**src/rtl/result_streamer.sv**
```systemverilog
// Drains a captured frame of systolic-array results as a valid/ready stream,
// shifting and saturating each element to OUT_W bits and counting saturations.
module result_streamer #(
  parameter int ELEM_W = 10,
  parameter int N_ELEM = 16,
  parameter int OUT_W  = 8
) (
  input  logic                     clk,
  input  logic                     res,
  input  logic                     start,
  input  logic [N_ELEM*ELEM_W-1:0] result_in,
  input  logic [1:0]               shift,
  output logic [OUT_W-1:0]         out_data,
  output logic [3:0]               out_idx,
  output logic                     out_valid,
  input  logic                     out_ready,
  output logic                     out_last,
  output logic                     busy,
  output logic                     done,
  output logic [4:0]               sat_cnt,
  output logic [1:0]               state_dbg
);

  // Handshake: an element transfers on a rising edge where out_valid && out_ready.
  // While out_valid=1 and out_ready=0 the element fields hold; out_valid never
  // depends combinationally on out_ready.
  typedef enum logic [1:0] {IDLE = 2'd0, STREAM = 2'd1, DONE = 2'd2} state_t;

  localparam logic [3:0]        LAST_IDX = 4'(N_ELEM - 1);
  localparam logic [ELEM_W-1:0] MAX_OUT  = ELEM_W'((1 << OUT_W) - 1);

  state_t            state;
  logic [ELEM_W-1:0] buf_q [N_ELEM];
  logic [1:0]        shift_q;
  logic              cur_sat;
  logic [3:0]        next_idx;
  logic [OUT_W:0]    first_sh;
  logic [OUT_W:0]    next_sh;

  // Returns {saturated, output word} for one element.
  function automatic logic [OUT_W:0] shape(input logic [ELEM_W-1:0] e,
                                           input logic [1:0] sh);
    logic [ELEM_W-1:0] s;
    s = e >> sh;
    if (s > MAX_OUT) return {1'b1, {OUT_W{1'b1}}};
    else             return {1'b0, s[OUT_W-1:0]};
  endfunction

  always_comb begin
    next_idx = out_idx + 4'd1;
    first_sh = shape(result_in[ELEM_W-1:0], shift);
    next_sh  = shape(buf_q[next_idx], shift_q);
  end

  assign state_dbg = state;

  always_ff @(posedge clk or posedge res) begin
    if (res) begin
      state     <= IDLE;
      for (int k = 0; k < N_ELEM; k++) buf_q[k] <= '0;
      shift_q   <= '0;
      cur_sat   <= 1'b0;
      out_data  <= '0;
      out_idx   <= '0;
      out_valid <= 1'b0;
      out_last  <= 1'b0;
      busy      <= 1'b0;
      done      <= 1'b0;
      sat_cnt   <= '0;
    end else begin
      case (state)
        IDLE: begin
          done <= 1'b0;
          if (start) begin
            for (int k = 0; k < N_ELEM; k++)
              buf_q[k] <= result_in[k*ELEM_W +: ELEM_W];
            shift_q   <= shift;
            sat_cnt   <= '0;
            out_idx   <= '0;
            out_data  <= first_sh[OUT_W-1:0];
            cur_sat   <= first_sh[OUT_W];
            out_valid <= 1'b1;
            out_last  <= (LAST_IDX == 4'd0);
            busy      <= 1'b1;
            state     <= STREAM;
          end
        end
        STREAM: begin
          if (out_valid && out_ready) begin
            if (cur_sat) sat_cnt <= sat_cnt + 5'd1;
            if (out_idx == LAST_IDX) begin
              out_valid <= 1'b0;
              out_last  <= 1'b0;
              done      <= 1'b1;
              state     <= DONE;
            end else begin
              // Next element is staged on the same edge so there is no bubble.
              out_idx  <= next_idx;
              out_data <= next_sh[OUT_W-1:0];
              cur_sat  <= next_sh[OUT_W];
              out_last <= (next_idx == LAST_IDX);
            end
          end
        end
        DONE: begin
          done  <= 1'b0;
          busy  <= 1'b0;
          state <= IDLE;
        end
        default: state <= IDLE;
      endcase
    end
  end

endmodule

```
**config.mk**
```make
export PLATFORM = ihp-sg13g2
export DESIGN_NAME = result_streamer
export DESIGN_NICKNAME = d
export VERILOG_FILES = /design/src/rtl/result_streamer.sv
export SDC_FILE = /design/constraint.sdc
export NUM_CORES = 1
export LEC_CHECK = 0
export ABC_AREA = 0
export BUFFER_PORTS_ARGS = -buffer_cell sg13g2_buf_2
export CORE_MARGIN = 24
export CORE_UTILIZATION = 50
export CTS_CLUSTER_SIZE = 4
export DETAILED_ROUTE_END_ITERATION = 8
export PLACE_DENSITY_LB_ADDON = 0.12
export REMOVE_ABC_BUFFERS = 1
export SYNTH_ARGS = -nofsm -noshare
export SYNTH_HDL_FRONTEND = slang
export SYNTH_SLANG_ARGS = --single-unit
```
**constraint.sdc**
```tcl
create_clock -name clk -period 3.86 [get_ports clk]
set_input_delay 0.386 -clock clk [delete_from_list [all_inputs] [get_ports clk]]
set_output_delay 0.386 -clock clk [all_outputs]
set_load 0.01 [all_outputs]
```
* Yosys cells after proc, flatten, opt, wreduce, memory -nomap -nowiden *
Index checks and enable logic that the tools add are counted.
W data, S select, Z words.

operators by class
  $add $sub $neg = 2
  $mul = 0
  divide/modulo/power cells = 0
  order comparisons = 3
  equality and inequality tests = 9
  shift operators = 2
  multiplexer cells = 37
  bitwise operators = 1
  reduce and logical (&&, ||, !) cells = 14

operators with widths
  kind                   number
  $bmux W10 S4           1
  $mux W8                3
  $gt A10 B8 Y1 const B  2
  $mux W10               2
  $shr A10 B2 Y10        2
  $mux W9                2
  $pmux W8 S2            1
  $mux W5                3
  $mux W4                3
  $reduce_and A4 Y1      3
  $mux W1                11
  $ne A2 B2 Y1 const B   5
  $pmux W1 S2            5
  $pmux W5 S2            1
  $reduce_and A3 Y1      3
  $eq A4 B4 Y1 const B   2
  $pmux W4 S2            1
  $mux W2                3
  $reduce_bool A2 Y1     3
  $add A5 B1 Y5 const B  1
  $ge A5 B5 Y1 const B   1
  $not A4 Y5             1
  $add A4 B1 Y4 const B  1
  $pmux W2 S2            1
  6 further kinds        7

word-level totals
  register bits = 186
  bits in latches = 0
  bits in writable memories = 0
  memory bits (read-only) = 0
  bits of input ports = 166
  output and inout port bits = 23
  word-level logic and storage cells = 94
  memories = 0

* Longest topological paths before layout *
Gate-level depths: netlist of the first run.

  word-level depth = 11
  depth in mapped cells = 11
  mapped depth without buffers = 7

* Least setup slack after synthesis of the first run *
No wires, ideal clock.

  path kind = register to register
  start point = register out_idx[2]
  end point = register out_data[3]
  setup time = 119 ps
  arrival = 1442 ps
  data required time = 3741 ps
  setup slack = 2299 ps
  cell stages (with the launch flop) = 12
  path buffers = 4
  clock period less this slack = 1561 ps
  cells stage by stage = dfrbpq_1 buf_8 and3_1 buf_8 xnor2_1 buf_8 mux2_1 a221oi_1 buf_4 nor4_2 a22oi_1 a21o_1

between the ends
  cells in the longest elaborated chain, start to end = 11
  elaborated cells on any way between the ends = 14
  classes of those cells = 1 x add/sub; 1 x order compare; 2 x eq/ne; 1 x shift; 7 x mux; 1 x bitwise; 1 x reduce/logical

RTL lines
  element                                      RTL line  source
  from (decl)                                  14        output logic [3:0] out_idx,
  from (signal assigned)                       98        out_idx <= next_idx;
  $add A4 B1 Y4                                50        next_idx = out_idx + 4'd1;
  $not A4 Y5 (not written as such)             52        next_sh = shape(buf_q[next_idx], shift_q);
  $bmux W10 S4                                 52
  $mux W10 (not written as such) (2 in a row)  52
  $shr A10 B2 Y10                              44        s = e >> sh;
  $gt A10 B8 Y1                                45        if (s > MAX_OUT) return {1'b1, {OUT_W{1'b1}}};
  $mux W9                                      45
  $mux W8                                      91        if (out_idx == LAST_IDX) begin
  $mux W8                                      89        if (out_valid && out_ready) begin
  $pmux W8 S2                                  71        case (state)
  to (signal assigned)                         80        out_data <= first_sh[OUT_W-1:0];
  to (signal assigned)                         99        out_data <= next_sh[OUT_W-1:0];
  to (decl)                                    13        output logic [OUT_W-1:0] out_data,

Parallel ways exist; a longest one is shown, timed or not. The select of a mux whose other input is x is not followed.
A chain may end at the register's enable or synchronous reset.

* Final worst setup path of the first run *
  start point = register out_idx[1]
  end point = register out_data[2]

Same word-level chain as after synthesis.

==> summary.txt, run 1 <==
Floorplan
  • Horizontal die dimension: 228.8 um
  • Die area: 52330 um^2
  • Std cell rows: 47
  • Count of inserted tapcells: 0
  • Starting Density: 50.94%
  • Core outline area: 32060 um^2
  • Die extent in y: 228.8 um
  • Number of top-level design ports: 189

Setup path
  • Path length in cells of the critical path: 10
  • Max Fanout on Critical Path: 8
  • Flop2flop setup slack: 1710 ps
  • Cell with the largest stage delay on the worst path: sg13g2_nor4_2
  • Data arrival time of the worst path: 2410 ps
  • Crit start category: flop
  • Cells traversed along the worst timing path: buf_1 > buf_1 > buf_1 > buf_1 > mux4_1 > nor3_1 > a221oi_1 > nor4_2 > a22oi_1 > a21o_1
  • Largest delay share family, worst path: buffers and inverters
  • Cell repeated most along the worst path: sg13g2_buf_1
  • Reg2Reg Depth: 10
  • Worst setup path category: flop to flop
  • CP required: 4110 ps
  • Capturing element type of the critical path: flop
  • Highest cell delay on the worst timing path: 310 ps
  • Buf/Inv on CP: 4

Detailed routing
  • Via density per instance: 6.529
  • Routed Metal4 length: 565 um
  • DRC: 0
  • Detailed-routing wirelength on Metal2: 17230 um
  • Final routed wirelength across all metal layers: 34790 um
  • Wire length per cell after detailed routing: 36.20 um
  • Total via count in the routed design: 6274
  • Drt first-iter violations: 255
  • Count of TritonRoute iterations in the first routing pass: 4
  • Metal3 WL post-DR: 17000 um
  • Number of nets with antenna violations after routing: 0

Global routing
  • Via count of the first global-routing pass: 7018
  • Grt total ovfl: 0
  • First-pass GRT wire length: 51940 um
  • Pin count of the biggest net entering global routing: 17
  • Antenna violations before repair: 0
  • Global-route usage over all layers: 8.839%

Flow run
  • Maxcap violations: 0

STA
  • Worst-Margin Slew: 513.7 ps
  • Endpoints failing setup: 0
  • Worst slew margin: 79.51%
  • RSZ-0062 raised after global routing: no
  • Final worst path period share: 55.81%
  • Max Slew Vio Count: 0
  • Setup TNS: 0 ps
  • Final critical path time including I/O delays and setup: 2154 ps
  • Final Hold Viols: 0
  • Max Freq: 464.2 MHz
  • Max-fanout violation count: 1
  • Worst setup skew after layout: 5.667 ps

Final layout
  • Leading cell type in the layout, fill and taps excluded: sg13g2_buf_2
  • Layout cell share with drive strength beyond 1: 24.87%
  • Area added between synthesis and finish: 20.79%
  • Filler instances: 1542
  • Most used cells in the layout excluding fill and tap cells: sg13g2_buf_2, sg13g2_dfrbpq_1, sg13g2_mux2_1
  • Nets@finish: 1123
  • Antenna cells: 0

CTS
  • Insertion delay to the later sink of the worst-skew pair: 370 ps
  • Post-CTS setup buffer count: 0
  • Cts hold-fix bufs: 0
  • Number of sinks handled by clock tree synthesis: 186
  • Number of buffers on the longest clock path: 3
  • Clock Pin Slew Worst Setup and Hold Paths: 30 ps
  • Root buffer cell: sg13g2_buf_8
  • Clock tree from TritonCTS: done
  • Number of buffers inserted during clock tree synthesis: 49
  • Resize count post-CTS: 0
  • Maximum level of the CTS H-tree: 5

Min path
  • Min-delay worst type: primary input to flop
  • Worst hold path cell count: 3

Power and ir drop
  • Portion of total power attributed to sequential cells: 49.7%
  • Leak: 923.8 nW
  • Internal: 6.595 mW
  • Maximum VDD drop: 24390 uV
  • Total power divided by cell area: 436.3 nW/um^2
  • Combinational power share: 29.1%
  • Fraction of power consumed by the clock network: 21.2%
  • Reported net switching power: 2.013 mW
  • Overall power of the completed layout: 8.609 mW
  • Switching power as a share of total power: 23.38%

Synth
  • Number of synthesized register bits: 186
  • Register area share after synthesis: 55.78%
  • Mapped Area: 16340 um^2
  • Avg Inst Size Synth: 23.88 um^2
  • Dominant synthesized flop cell: sg13g2_dfrbpq_1
  • Syn. warnings: 1
  • Unique masters post-synth: 29
  • Synth Instances: 684

Status
  • Violated checks: fanout limit
  • Outcome: finished, violations left

Placed design
  • HPWL after detailed placement: 28160 um
  • Total of buffers placed on input and output ports: 188
  • Final weighted congestion of routability-driven global placement: 0.5686
[worst reg2reg max path: stages, from the launching register on]
cell	delay, ps
sg13g2_dfrbpq_1	190
sg13g2_buf_1	160
sg13g2_buf_1	220
sg13g2_buf_1	200
sg13g2_buf_1	280
sg13g2_mux4_1	200
sg13g2_nor3_1	90
sg13g2_a221oi_1	130
sg13g2_nor4_2	310
sg13g2_a22oi_1	140
sg13g2_a21o_1	130
[flip-flops by register name (all words and copies together), names as in the netlist, 2 cells and up]
signal     count
sat_cnt        5
buf_q        160
shift_q        2
state_dbg      2
out_data       8
out_idx        4
[cell families after synthesis]
kind of cell | synth area share (%)
buffers and inverters | 3.488
multiplexers | 28.04
flip-flops | 55.78
XOR/XNOR | 0.5332
AO/OA/AOI/OAI | 6.161
AND/OR/NAND/NOR | 5.998
[stage by stage]
stage | util, % | instances | area [um^2] | hold WS [ps] | setup slack, ps
floorplan | - | 632 | 15870 | 279.6 | -2321
global placement | 56.75 | 906 | 18190 | 280.8 | 1795
detailed placement | 56.75 | 906 | 18190 | 289.4 | 1731
CTS | 61.54 | 961 | 19730 | 177.3 | 1696
global route | 61.54 | 961 | 19730 | 168.0 | 1494
finish | 61.54 | 961 | 19730 | 194.0 | 1706
[Yosys cell counts, types with 6 or more instances]
library cell       n  area [um^2]
sg13g2_a21oi_1    27        244.9
sg13g2_buf_2       8        72.58
sg13g2_o21ai_1    29        263.1
sg13g2_and2_1     13        117.9
sg13g2_and3_1      6        76.20
sg13g2_a21o_1      9        114.3
sg13g2_dfrbpq_1  186         9112
sg13g2_inv_1      17        92.53
sg13g2_or2_1       6        54.43
sg13g2_nand2_1    19        137.9
sg13g2_mux4_1     34         1295
sg13g2_nand3_1     7        63.50
sg13g2_a221oi_1   13        188.7
sg13g2_nand2b_1   13        117.9
sg13g2_buf_1      37        268.5
sg13g2_mux2_1    181         3284
sg13g2_nor3_1      7        63.50
sg13g2_nor2_1     26        188.7
sg13g2_nor2b_1     6        54.43
sg13g2_a22oi_1    18        195.3
[area by class of cell]
class	instances	area (um^2)	share of cell area, %
Timing Repair Buffer	274	2330	11.81
Clock buffer	49	1504	7.623
Inverter	18	99.79	0.5057
Multi-Input combinational cell	428	6653	33.72
Sequential cell	186	9112	46.18
Clock inverter	6	32.66	0.1655
[layer usage]
layer	global-route usage [%]	vias to the layer above	share of wire (%)
Metal5	0	-	0
Metal4	0	0	1.6
Metal3	15.50	76	49
Metal2	20.31	2946	50
Metal1	-	3252	-
[final timing paths]
path                                        start                      end
setup / recovery           out_idx[1]$_DFFE_PP0P_  out_data[2]$_DFFE_PP0P_
hold / removal                     result_in[122]    buf_q[32]$_DFFE_PP0P_
setup reg to reg           out_idx[1]$_DFFE_PP0P_  out_data[2]$_DFFE_PP0P_
hold reg to reg                  busy$_DFFE_PP0P_         busy$_DFFE_PP0P_
max in group asynchronous                     res   buf_q[139]$_DFFE_PP0P_
min in group asynchronous                     res    buf_q[69]$_DFFE_PP0P_
[power by group through the flow]
stage / clock (mW) / sequential (mW) / combinational (mW)
after global placement: 0 / 4.31 / 2.45
after CTS: 1.84 / 4.29 / 2.51
final: 1.82 / 4.28 / 2.50
after detailed placement: 0 / 4.31 / 2.49
after global routing: 1.93 / 4.36 / 2.72
after floorplan: 0 / 4.31 / 2.23
(Power assumes the default switching activity.)
==> run 2, diff against run 1 <==
==> constraint.sdc (replaced) <==
create_clock -name clk -period 1.8 [get_ports clk]
set_input_delay 0.18 -clock clk [delete_from_list [all_inputs] [get_ports clk]]
set_output_delay 0.18 -clock clk [all_outputs]
set_load 0.01 [all_outputs]
==> run 2 against run 1 <==
Effect of this change: the flow still finishes with violations (fanout limit); clock power increased by 120%; routed wire length increased by 8.5%; final area increased by 14%; clock skew decreased by 0.80 ps; global-route usage increased by 0.72 points; via count increased by 12%; clock-buffer cell count unchanged.
==> summary.txt, run 2 (same netlist as run 1, synthesis figures left out) <==
Placed design
  • HPWL after detailed placement: 28700 um (+1.9%)
  • Final weighted congestion of routability-driven global placement: 0.5660 (-0.46%)
  • Total of buffers placed on input and output ports: 188 (unchanged)

Detailed routing
  • DRC: 0 (unchanged)
  • Total via count in the routed design: 7001 (+12%)
  • Count of TritonRoute iterations in the first routing pass: 4 (unchanged)
  • Final routed wirelength across all metal layers: 37760 um (+8.5%)
  • Drt first-iter violations: 329 (+29%)
  • Number of nets with antenna violations after routing: 0 (unchanged)
  • Wire length per cell after detailed routing: 33.36 um (-7.9%)
  • Via density per instance: 6.185 (-5.3%)

Floorplan
  • Count of inserted tapcells: 0 (unchanged)
  • Std cell rows: 47 (unchanged)
  • Die area: 52330 um^2 (unchanged)
  • Starting Density: 50.94% (unchanged)
  • Die extent in y: 228.8 um (unchanged)
  • Horizontal die dimension: 228.8 um (unchanged)
  • Number of top-level design ports: 189 (unchanged)
  • Core outline area: 32060 um^2 (unchanged)

Setup path
  • Cells traversed along the worst timing path: and3_1 > buf_1 > nand2_1 > o21ai_1 > buf_1 > buf_1 > or2_1 > o21ai_1 > a22oi_1
  • Largest delay share family, worst path: buffers and inverters
  • Data arrival time of the worst path: 1890 ps (-520 ps)
  • CP required: 2040 ps (-2070 ps)
  • Cell with the largest stage delay on the worst path: sg13g2_dfrbpq_1
  • Capturing element type of the critical path: flop
  • Buf/Inv on CP: 3 (-1)
  • Cell repeated most along the worst path: sg13g2_buf_1
  • Crit start category: flop
  • Flop2flop setup slack: 150 ps (-1560 ps)
  • Worst setup path category: flop to flop
  • Max Fanout on Critical Path: 7 (-1)
  • Highest cell delay on the worst timing path: 230 ps (-80 ps)

Final layout
  • Layout cell share with drive strength beyond 1: 23.06% (-1.8 points)
  • Leading cell type in the layout, fill and taps excluded: sg13g2_buf_2
  • Nets@finish: 1294 (+15%)
  • Max reg flops: 160 (unchanged)
  • Area added between synthesis and finish: 37.24%
  • Top reg by flops: buf_q
  • Most used cells in the layout excluding fill and tap cells: sg13g2_buf_2, sg13g2_dfrbpq_1, sg13g2_mux2_1
  • Filler instances: 1332 (-14%)
  • Antenna cells: 0 (unchanged)
  • Largest registers: buf_q (160), out_data (8), sat_cnt (5)

CTS
  • Root buffer cell: sg13g2_buf_8
  • Number of buffers inserted during clock tree synthesis: 49 (unchanged)
  • Insertion delay to the later sink of the worst-skew pair: 370 ps (about the same)
  • Clock tree from TritonCTS: done
  • Post-CTS setup buffer count: 0 (unchanged)
  • Resize count post-CTS: 0 (unchanged)
  • Maximum level of the CTS H-tree: 5 (unchanged)
  • Number of sinks handled by clock tree synthesis: 186 (unchanged)
  • Clock Pin Slew Worst Setup and Hold Paths: 30 ps (about the same)
  • Number of buffers on the longest clock path: 3 (unchanged)

Global routing
  • Pin count of the biggest net entering global routing: 17 (unchanged)
  • Via count of the first global-routing pass: 7862 (+12%)
  • Global-route usage over all layers: 9.557% (+0.72 points)
  • Antenna violations before repair: 0 (unchanged)
  • Grt total ovfl: 0 (unchanged)
  • First-pass GRT wire length: 56970 um (+9.7%)

Power and ir drop
  • Combinational power share: 30.5% (+1.4 points)
  • Internal: 14.42 mW (+120%)
  • Switching power as a share of total power: 23.70% (+0.32 points)
  • Overall power of the completed layout: 18.90 mW (+120%)
  • Portion of total power attributed to sequential cells: 48.7% (-1.0 points)
  • Total power divided by cell area: 843.1 nW/um^2 (+93%)
  • Leak: 821.3 nW (-11%)
  • Fraction of power consumed by the clock network: 20.8% (-0.4 points)
  • Reported net switching power: 4.480 mW (+120%)
  • Maximum VDD drop: 25980 uV (+6.5%)

STA
  • RSZ-0062 raised after global routing: no
  • Worst setup skew after layout: 4.869 ps (-0.7985 ps)
  • Max Freq: 605.4 MHz (+30%)
  • Final worst path period share: 91.76% (+36 points)
  • Worst hold margin: 28.60 ps (-165.4 ps)
  • Max-fanout violation count: 1 (unchanged)
  • Final Hold Viols: 0 (unchanged)
  • Worst slew margin: 86.80% (+7.3 points)
  • Worst-Margin Slew: 331.0 ps (-182.7 ps)
  • Final critical path time including I/O delays and setup: 1652 ps (-502.4 ps)
  • Max Slew Vio Count: 0 (unchanged)
  • Endpoints failing setup: 0 (unchanged)

Min path
  • Min-delay worst type: primary input to flop

Status
  • Outcome: finished, violations left
  • Violated checks: fanout limit

Flow run
  • Maxcap violations: 0 (unchanged)
run 2: cell count changes in the layout (fill, tap and decap cells not counted), sizes merged:
cell,delta
dlygate4sd3,+150
buf,+21
run 2: power by group through the flow:
stage,clock (mW),combinational [mW],sequential [mW]
3_3_place_gp,0,5.41,9.25
3_5_place_dp,0,5.50,9.25
4_1_cts,3.95,5.74,9.22
6_report,3.93,5.76,9.21
5_1_grt,4.14,6.22,9.38
2_1_floorplan,0,4.79,9.24
run 2: stage by stage:
stage / std cells / utilization [%] / TNS, ps / setup WS [ps] / area [um^2]
after floorplan: 632 / - / -1036840 / -4253 / 15870
after global placement: 927 / 57.49 / 0 / 189.3 / 18430
after detailed placement: 927 / 57.49 / 0 / 165.4 / 18430
after CTS: 1126 / 69.61 / 0 / 164.7 / 22320
after global routing: 1132 / 69.92 / 0 / 20.59 / 22420
final: 1132 / 69.92 / 0 / 148.3 / 22420
run 2: layout make-up:
| type | instances | area, um^2 | area share (%) |
|---|---|---|---|
| Sequential cell | 186 | 9112 | 40.64 |
| Multi-Input combinational cell | 428 | 6653 | 29.68 |
| Timing Repair Buffer | 445 | 5017 | 22.38 |
| Clock buffer | 49 | 1504 | 6.709 |
| Inverter | 18 | 99.79 | 0.4451 |
| Clock inverter | 6 | 32.66 | 0.1457 |
run 2: timing repair:
action / in CTS / in global routing
hold buffers: 144 / 6
endpoints found under the setup margin: 0 / 0
hold endpoints to repair: 144 / 6
run 2: worst reg2reg max path, stage by stage, from the launching register on:
cell	delay, ps
sg13g2_dfrbpq_1	230
sg13g2_and3_1	160
sg13g2_buf_1	170
sg13g2_nand2_1	190
sg13g2_o21ai_1	150
sg13g2_buf_1	200
sg13g2_buf_1	170
sg13g2_or2_1	110
sg13g2_o21ai_1	50
sg13g2_a22oi_1	90
run 2: metal layers:
layer / track usage [%] / routed length, um / share of wire, % / up-vias
Metal5: 0 / 0 / 0 / -
Metal4: 0.3030 / 831 / 2.2 / 0
Metal1: - / - / - / 3591
Metal3: 15.73 / 17380 / 46 / 109
Metal2: 22.98 / 19550 / 52 / 3301
run 2: worst paths after layout:
kind / from / endpoint / cells after the start
worst max register to register: out_idx[0]$_DFFE_PP0P_ / out_data[7]$_DFFE_PP0P_ / 9
max in group asynchronous: res / buf_q[4]$_DFFE_PP0P_ / 4
worst min register to register: busy$_DFFE_PP0P_ / busy$_DFFE_PP0P_ / 2
worst max-delay path: out_idx[0]$_DFFE_PP0P_ / out_data[7]$_DFFE_PP0P_ / 9
worst min-delay path: result_in[3] / buf_q[153]$_DFFE_PP0P_ / 2
min in group asynchronous: res / buf_q[22]$_DFFE_PP0P_ / 3
==> run 3, diff against run 2 <==
--- a/config.mk
+++ b/config.mk
@@ -6,11 +6,12 @@
 export NUM_CORES = 1
 export LEC_CHECK = 0
 export ABC_AREA = 0
-export BUFFER_PORTS_ARGS = -buffer_cell sg13g2_buf_2
 export CORE_MARGIN = 24
-export CORE_UTILIZATION = 50
+export CORE_UTILIZATION = 57
+export CTS_BUF_LIST = sg13g2_buf_8
 export CTS_CLUSTER_SIZE = 4
 export DETAILED_ROUTE_END_ITERATION = 8
+export DONT_BUFFER_PORTS = 1
 export PLACE_DENSITY_LB_ADDON = 0.12
 export REMOVE_ABC_BUFFERS = 1
 export SYNTH_ARGS = -nofsm -noshare
==> run 3 against run 2 <==
Effect of this change: final area decreased by 8.0%; total power decreased by 4.8%; fmax decreased by 0.34%; core utilization increased by 3.5 points; sequential share of layout area increased by 3.5 points; the flow still finishes with violations (fanout limit).
==> summary.txt, run 3 (same netlist as run 1, synthesis figures left out) <==
Placed design
  • Total of buffers placed on input and output ports: 0 (-100%)
  • Number of placed instances, taps included: 739 (-20%)
  • HPWL after detailed placement: 26660 um (-7.1%)
  • Final weighted congestion of routability-driven global placement: 0.5825 (+2.9%)
  • Area of placed instances: 16780 um^2 (-9.0%)

Global routing
  • Global-route usage over all layers: 10.02% (+0.46 points)
  • Via count of the first global-routing pass: 6951 (-12%)
  • Pin count of the biggest net entering global routing: 17 (unchanged)
  • Antenna violations before repair: 0 (unchanged)
  • Grt total ovfl: 0 (unchanged)
  • First-pass GRT wire length: 53730 um (-5.7%)

Power and ir drop
  • Reported net switching power: 4.362 mW (-2.6%)
  • Internal: 13.63 mW (-5.5%)
  • Leak: 668.5 nW (-19%)
  • Maximum VDD drop: 13250 uV (-49%)
  • Combinational power share: 30.6% (about the same)
  • Total power divided by cell area: 872.1 nW/um^2 (+3.4%)
  • Portion of total power attributed to sequential cells: 51.6% (+2.9 points)
  • Fraction of power consumed by the clock network: 17.8% (-3.0 points)
  • Switching power as a share of total power: 24.24% (+0.54 points)

STA
  • Worst slew margin: 88.04% (+1.2 points)
  • Worst-Margin Slew: 299.9 ps (-31.12 ps)
  • Max Slew Vio Count: 0 (unchanged)
  • Max Freq: 603.4 MHz (-0.34%)
  • Final Hold Viols: 0 (unchanged)
  • Max-fanout violation count: 1 (unchanged)
  • Endpoints failing setup: 0 (unchanged)
  • Setup TNS: 0 ps (unchanged)
  • Final worst path period share: 92.07% (+0.31 points)
  • RSZ-0062 raised after global routing: no
  • Worst setup skew after layout: 13.09 ps (+8.223 ps)
  • Final critical path time including I/O delays and setup: 1657 ps (+5.575 ps)

Setup path
  • Capturing element type of the critical path: flop
  • Reg2Reg Depth: 9 (unchanged)
  • Worst setup path category: flop to flop
  • Capture point of the worst reg-to-reg path: out_data[7]$_DFFE_PP0P_
  • Highest cell delay on the worst timing path: 240 ps (about the same)
  • CP required: 1960 ps (-80 ps)
  • Worst R2R Start: out_idx[1]$_DFFE_PP0P_
  • Crit start category: flop
  • Largest delay share family, worst path: compound AO/OA/AOI/OAI gates
  • Cell repeated most along the worst path: sg13g2_a221oi_1
  • Cells traversed along the worst timing path: and3_1 > xnor2_1 > buf_2 > mux2_1 > a221oi_1 > buf_1 > or2_1 > a221oi_1 > a22oi_1
  • Data arrival time of the worst path: 1820 ps (-70 ps)
  • Max Fanout on Critical Path: 8 (+1)
  • Flop2flop setup slack: 140 ps (about the same)
  • Buf/Inv on CP: 2 (-1)
  • Cell with the largest stage delay on the worst path: sg13g2_dfrbpq_1

Final layout
  • Layout cell share with drive strength beyond 1: 8.473% (-15 points)
  • Leading cell type in the layout, fill and taps excluded: sg13g2_dfrbpq_1
  • Final cell count without fillers: 956 (-16%)
  • Nets@finish: 1118 (-14%)
  • Area added between synthesis and finish: 26.30%
  • Antenna cells: 0 (unchanged)
  • Top reg by flops: buf_q
  • Most used cells in the layout excluding fill and tap cells: sg13g2_dfrbpq_1, sg13g2_mux2_1, sg13g2_dlygate4sd3_1
  • Largest registers: buf_q (160), out_data (8), sat_cnt (5)
  • Final standard cell area without fillers: 20630 um^2 (-8.0%)
  • Max reg flops: 160 (unchanged)
  • Filler instances: 1057 (-21%)

Min path
  • Worst hold path cell count: 1 (-1)
  • End point of the worst hold path: buf_q[124]$_DFFE_PP0P_
  • Hold path start: result_in[34]
  • Min-delay worst type: primary input to flop

Floorplan
  • Core outline area: 28100 um^2 (-12%)
  • Number of top-level design ports: 189 (unchanged)
  • Die area: 47210 um^2 (-9.8%)
  • Starting Density: 58.13% (+7.2 points)
  • Horizontal die dimension: 217.3 um (-5.0%)
  • Std cell rows: 44 (-6.4%)
  • Die extent in y: 217.3 um (-5.0%)
  • Count of inserted tapcells: 0 (unchanged)

Detailed routing
  • Total via count in the routed design: 6422 (-8.3%)
  • Wire length per cell after detailed routing: 37.91 um (+14%)
  • Via density per instance: 6.718 (+8.6%)
  • DRC: 0 (unchanged)
  • Drt first-iter violations: 327 (-0.61%)
  • Count of TritonRoute iterations in the first routing pass: 4 (unchanged)
  • Final routed wirelength across all metal layers: 36250 um (-4.0%)
  • Number of nets with antenna violations after routing: 0 (unchanged)

CTS
  • Maximum level of the CTS H-tree: 5 (unchanged)
  • Post-CTS setup buffer count: 0 (unchanged)
  • Clock Pin Slew Worst Setup and Hold Paths: 30 ps (about the same)
  • Number of buffers on the longest clock path: 3 (unchanged)
  • Number of sinks handled by clock tree synthesis: 186 (unchanged)
  • Clock tree from TritonCTS: done
  • Root buffer cell: sg13g2_buf_8
  • Number of buffers inserted during clock tree synthesis: 49 (unchanged)
  • Insertion delay to the later sink of the worst-skew pair: 310 ps (-60 ps)

Status
  • Outcome: finished, violations left
  • Violated checks: fanout limit

Flow run
  • Maxcap violations: 0 (unchanged)
-- run 3: power by group through the flow --
stage | combinational (mW) | clock (mW) | sequential (mW)
2_1_floorplan | 4.79 | 0 | 9.24
3_3_place_gp | 5.13 | 0 | 9.25
3_5_place_dp | 5.18 | 0 | 9.32
4_1_cts | 5.42 | 3.19 | 9.27
5_1_grt | 5.96 | 3.37 | 9.45
6_report | 5.51 | 3.20 | 9.28
-- run 3: what timing repair did --
item / in CTS / in global routing
gates resized for setup: 0 / 5
hold buffers: 139 / 23
endpoints found under the hold margin: 140 / 23
setup endpoints to repair: 0 / 7
-- run 3: worst max path at each step --
stage,start,endpoint,slack [ps],cells after the start
floorplan,state_dbg[0]$_DFFE_PP0P_,buf_q[0]$_DFFE_PP0P_,-4250,3
global placement,out_idx[0]$_DFFE_PP0P_,out_data[5]$_DFFE_PP0P_,100,10
CTS,out_idx[1]$_DFFE_PP0P_,out_data[0]$_DFFE_PP0P_,70,8
global route,out_idx[1]$_DFFE_PP0P_,out_data[3]$_DFFE_PP0P_,20,9
detailed placement,out_idx[1]$_DFFE_PP0P_,out_data[0]$_DFFE_PP0P_,90,8
finish,out_idx[1]$_DFFE_PP0P_,out_data[7]$_DFFE_PP0P_,140,9
-- run 3: final cells by class --
type | count | area, um^2 | area share, %
clock buffers | 49 | 1156 | 5.602
flip-flops and latches | 186 | 9116 | 44.18
multi-input cells | 428 | 6653 | 32.25
repair buffers | 269 | 3574 | 17.32
clock inverters | 6 | 32.66 | 0.1583
inverters | 18 | 99.79 | 0.4837
-- run 3: routing by layer --
layer | GRT usage [%] | routed length, um
Metal2 | 24.71 | 18620
Metal3 | 16.10 | 16460
Metal4 | 0.2033 | 1157
Metal5 | 0 | 0
-- run 3: per-stage QoR --
| step | setup WS [ps] | total power, mW | util, % | hold slack (ps) |
|---|---|---|---|---|
| 2_1_floorplan | -4253 | 14.02 | - | 275.6 |
| 5_1_grt | 21.58 | 18.78 | 73.42 | 9.766 |
| 6_report | 142.7 | 17.99 | 73.42 | 31.52 |
| 3_3_place_gp | 102.2 | 14.38 | 59.70 | 283.7 |
| 4_1_cts | 72.34 | 17.88 | 72.01 | 0.006134 |
| 3_5_place_dp | 85.81 | 14.50 | 59.70 | 288.3 |
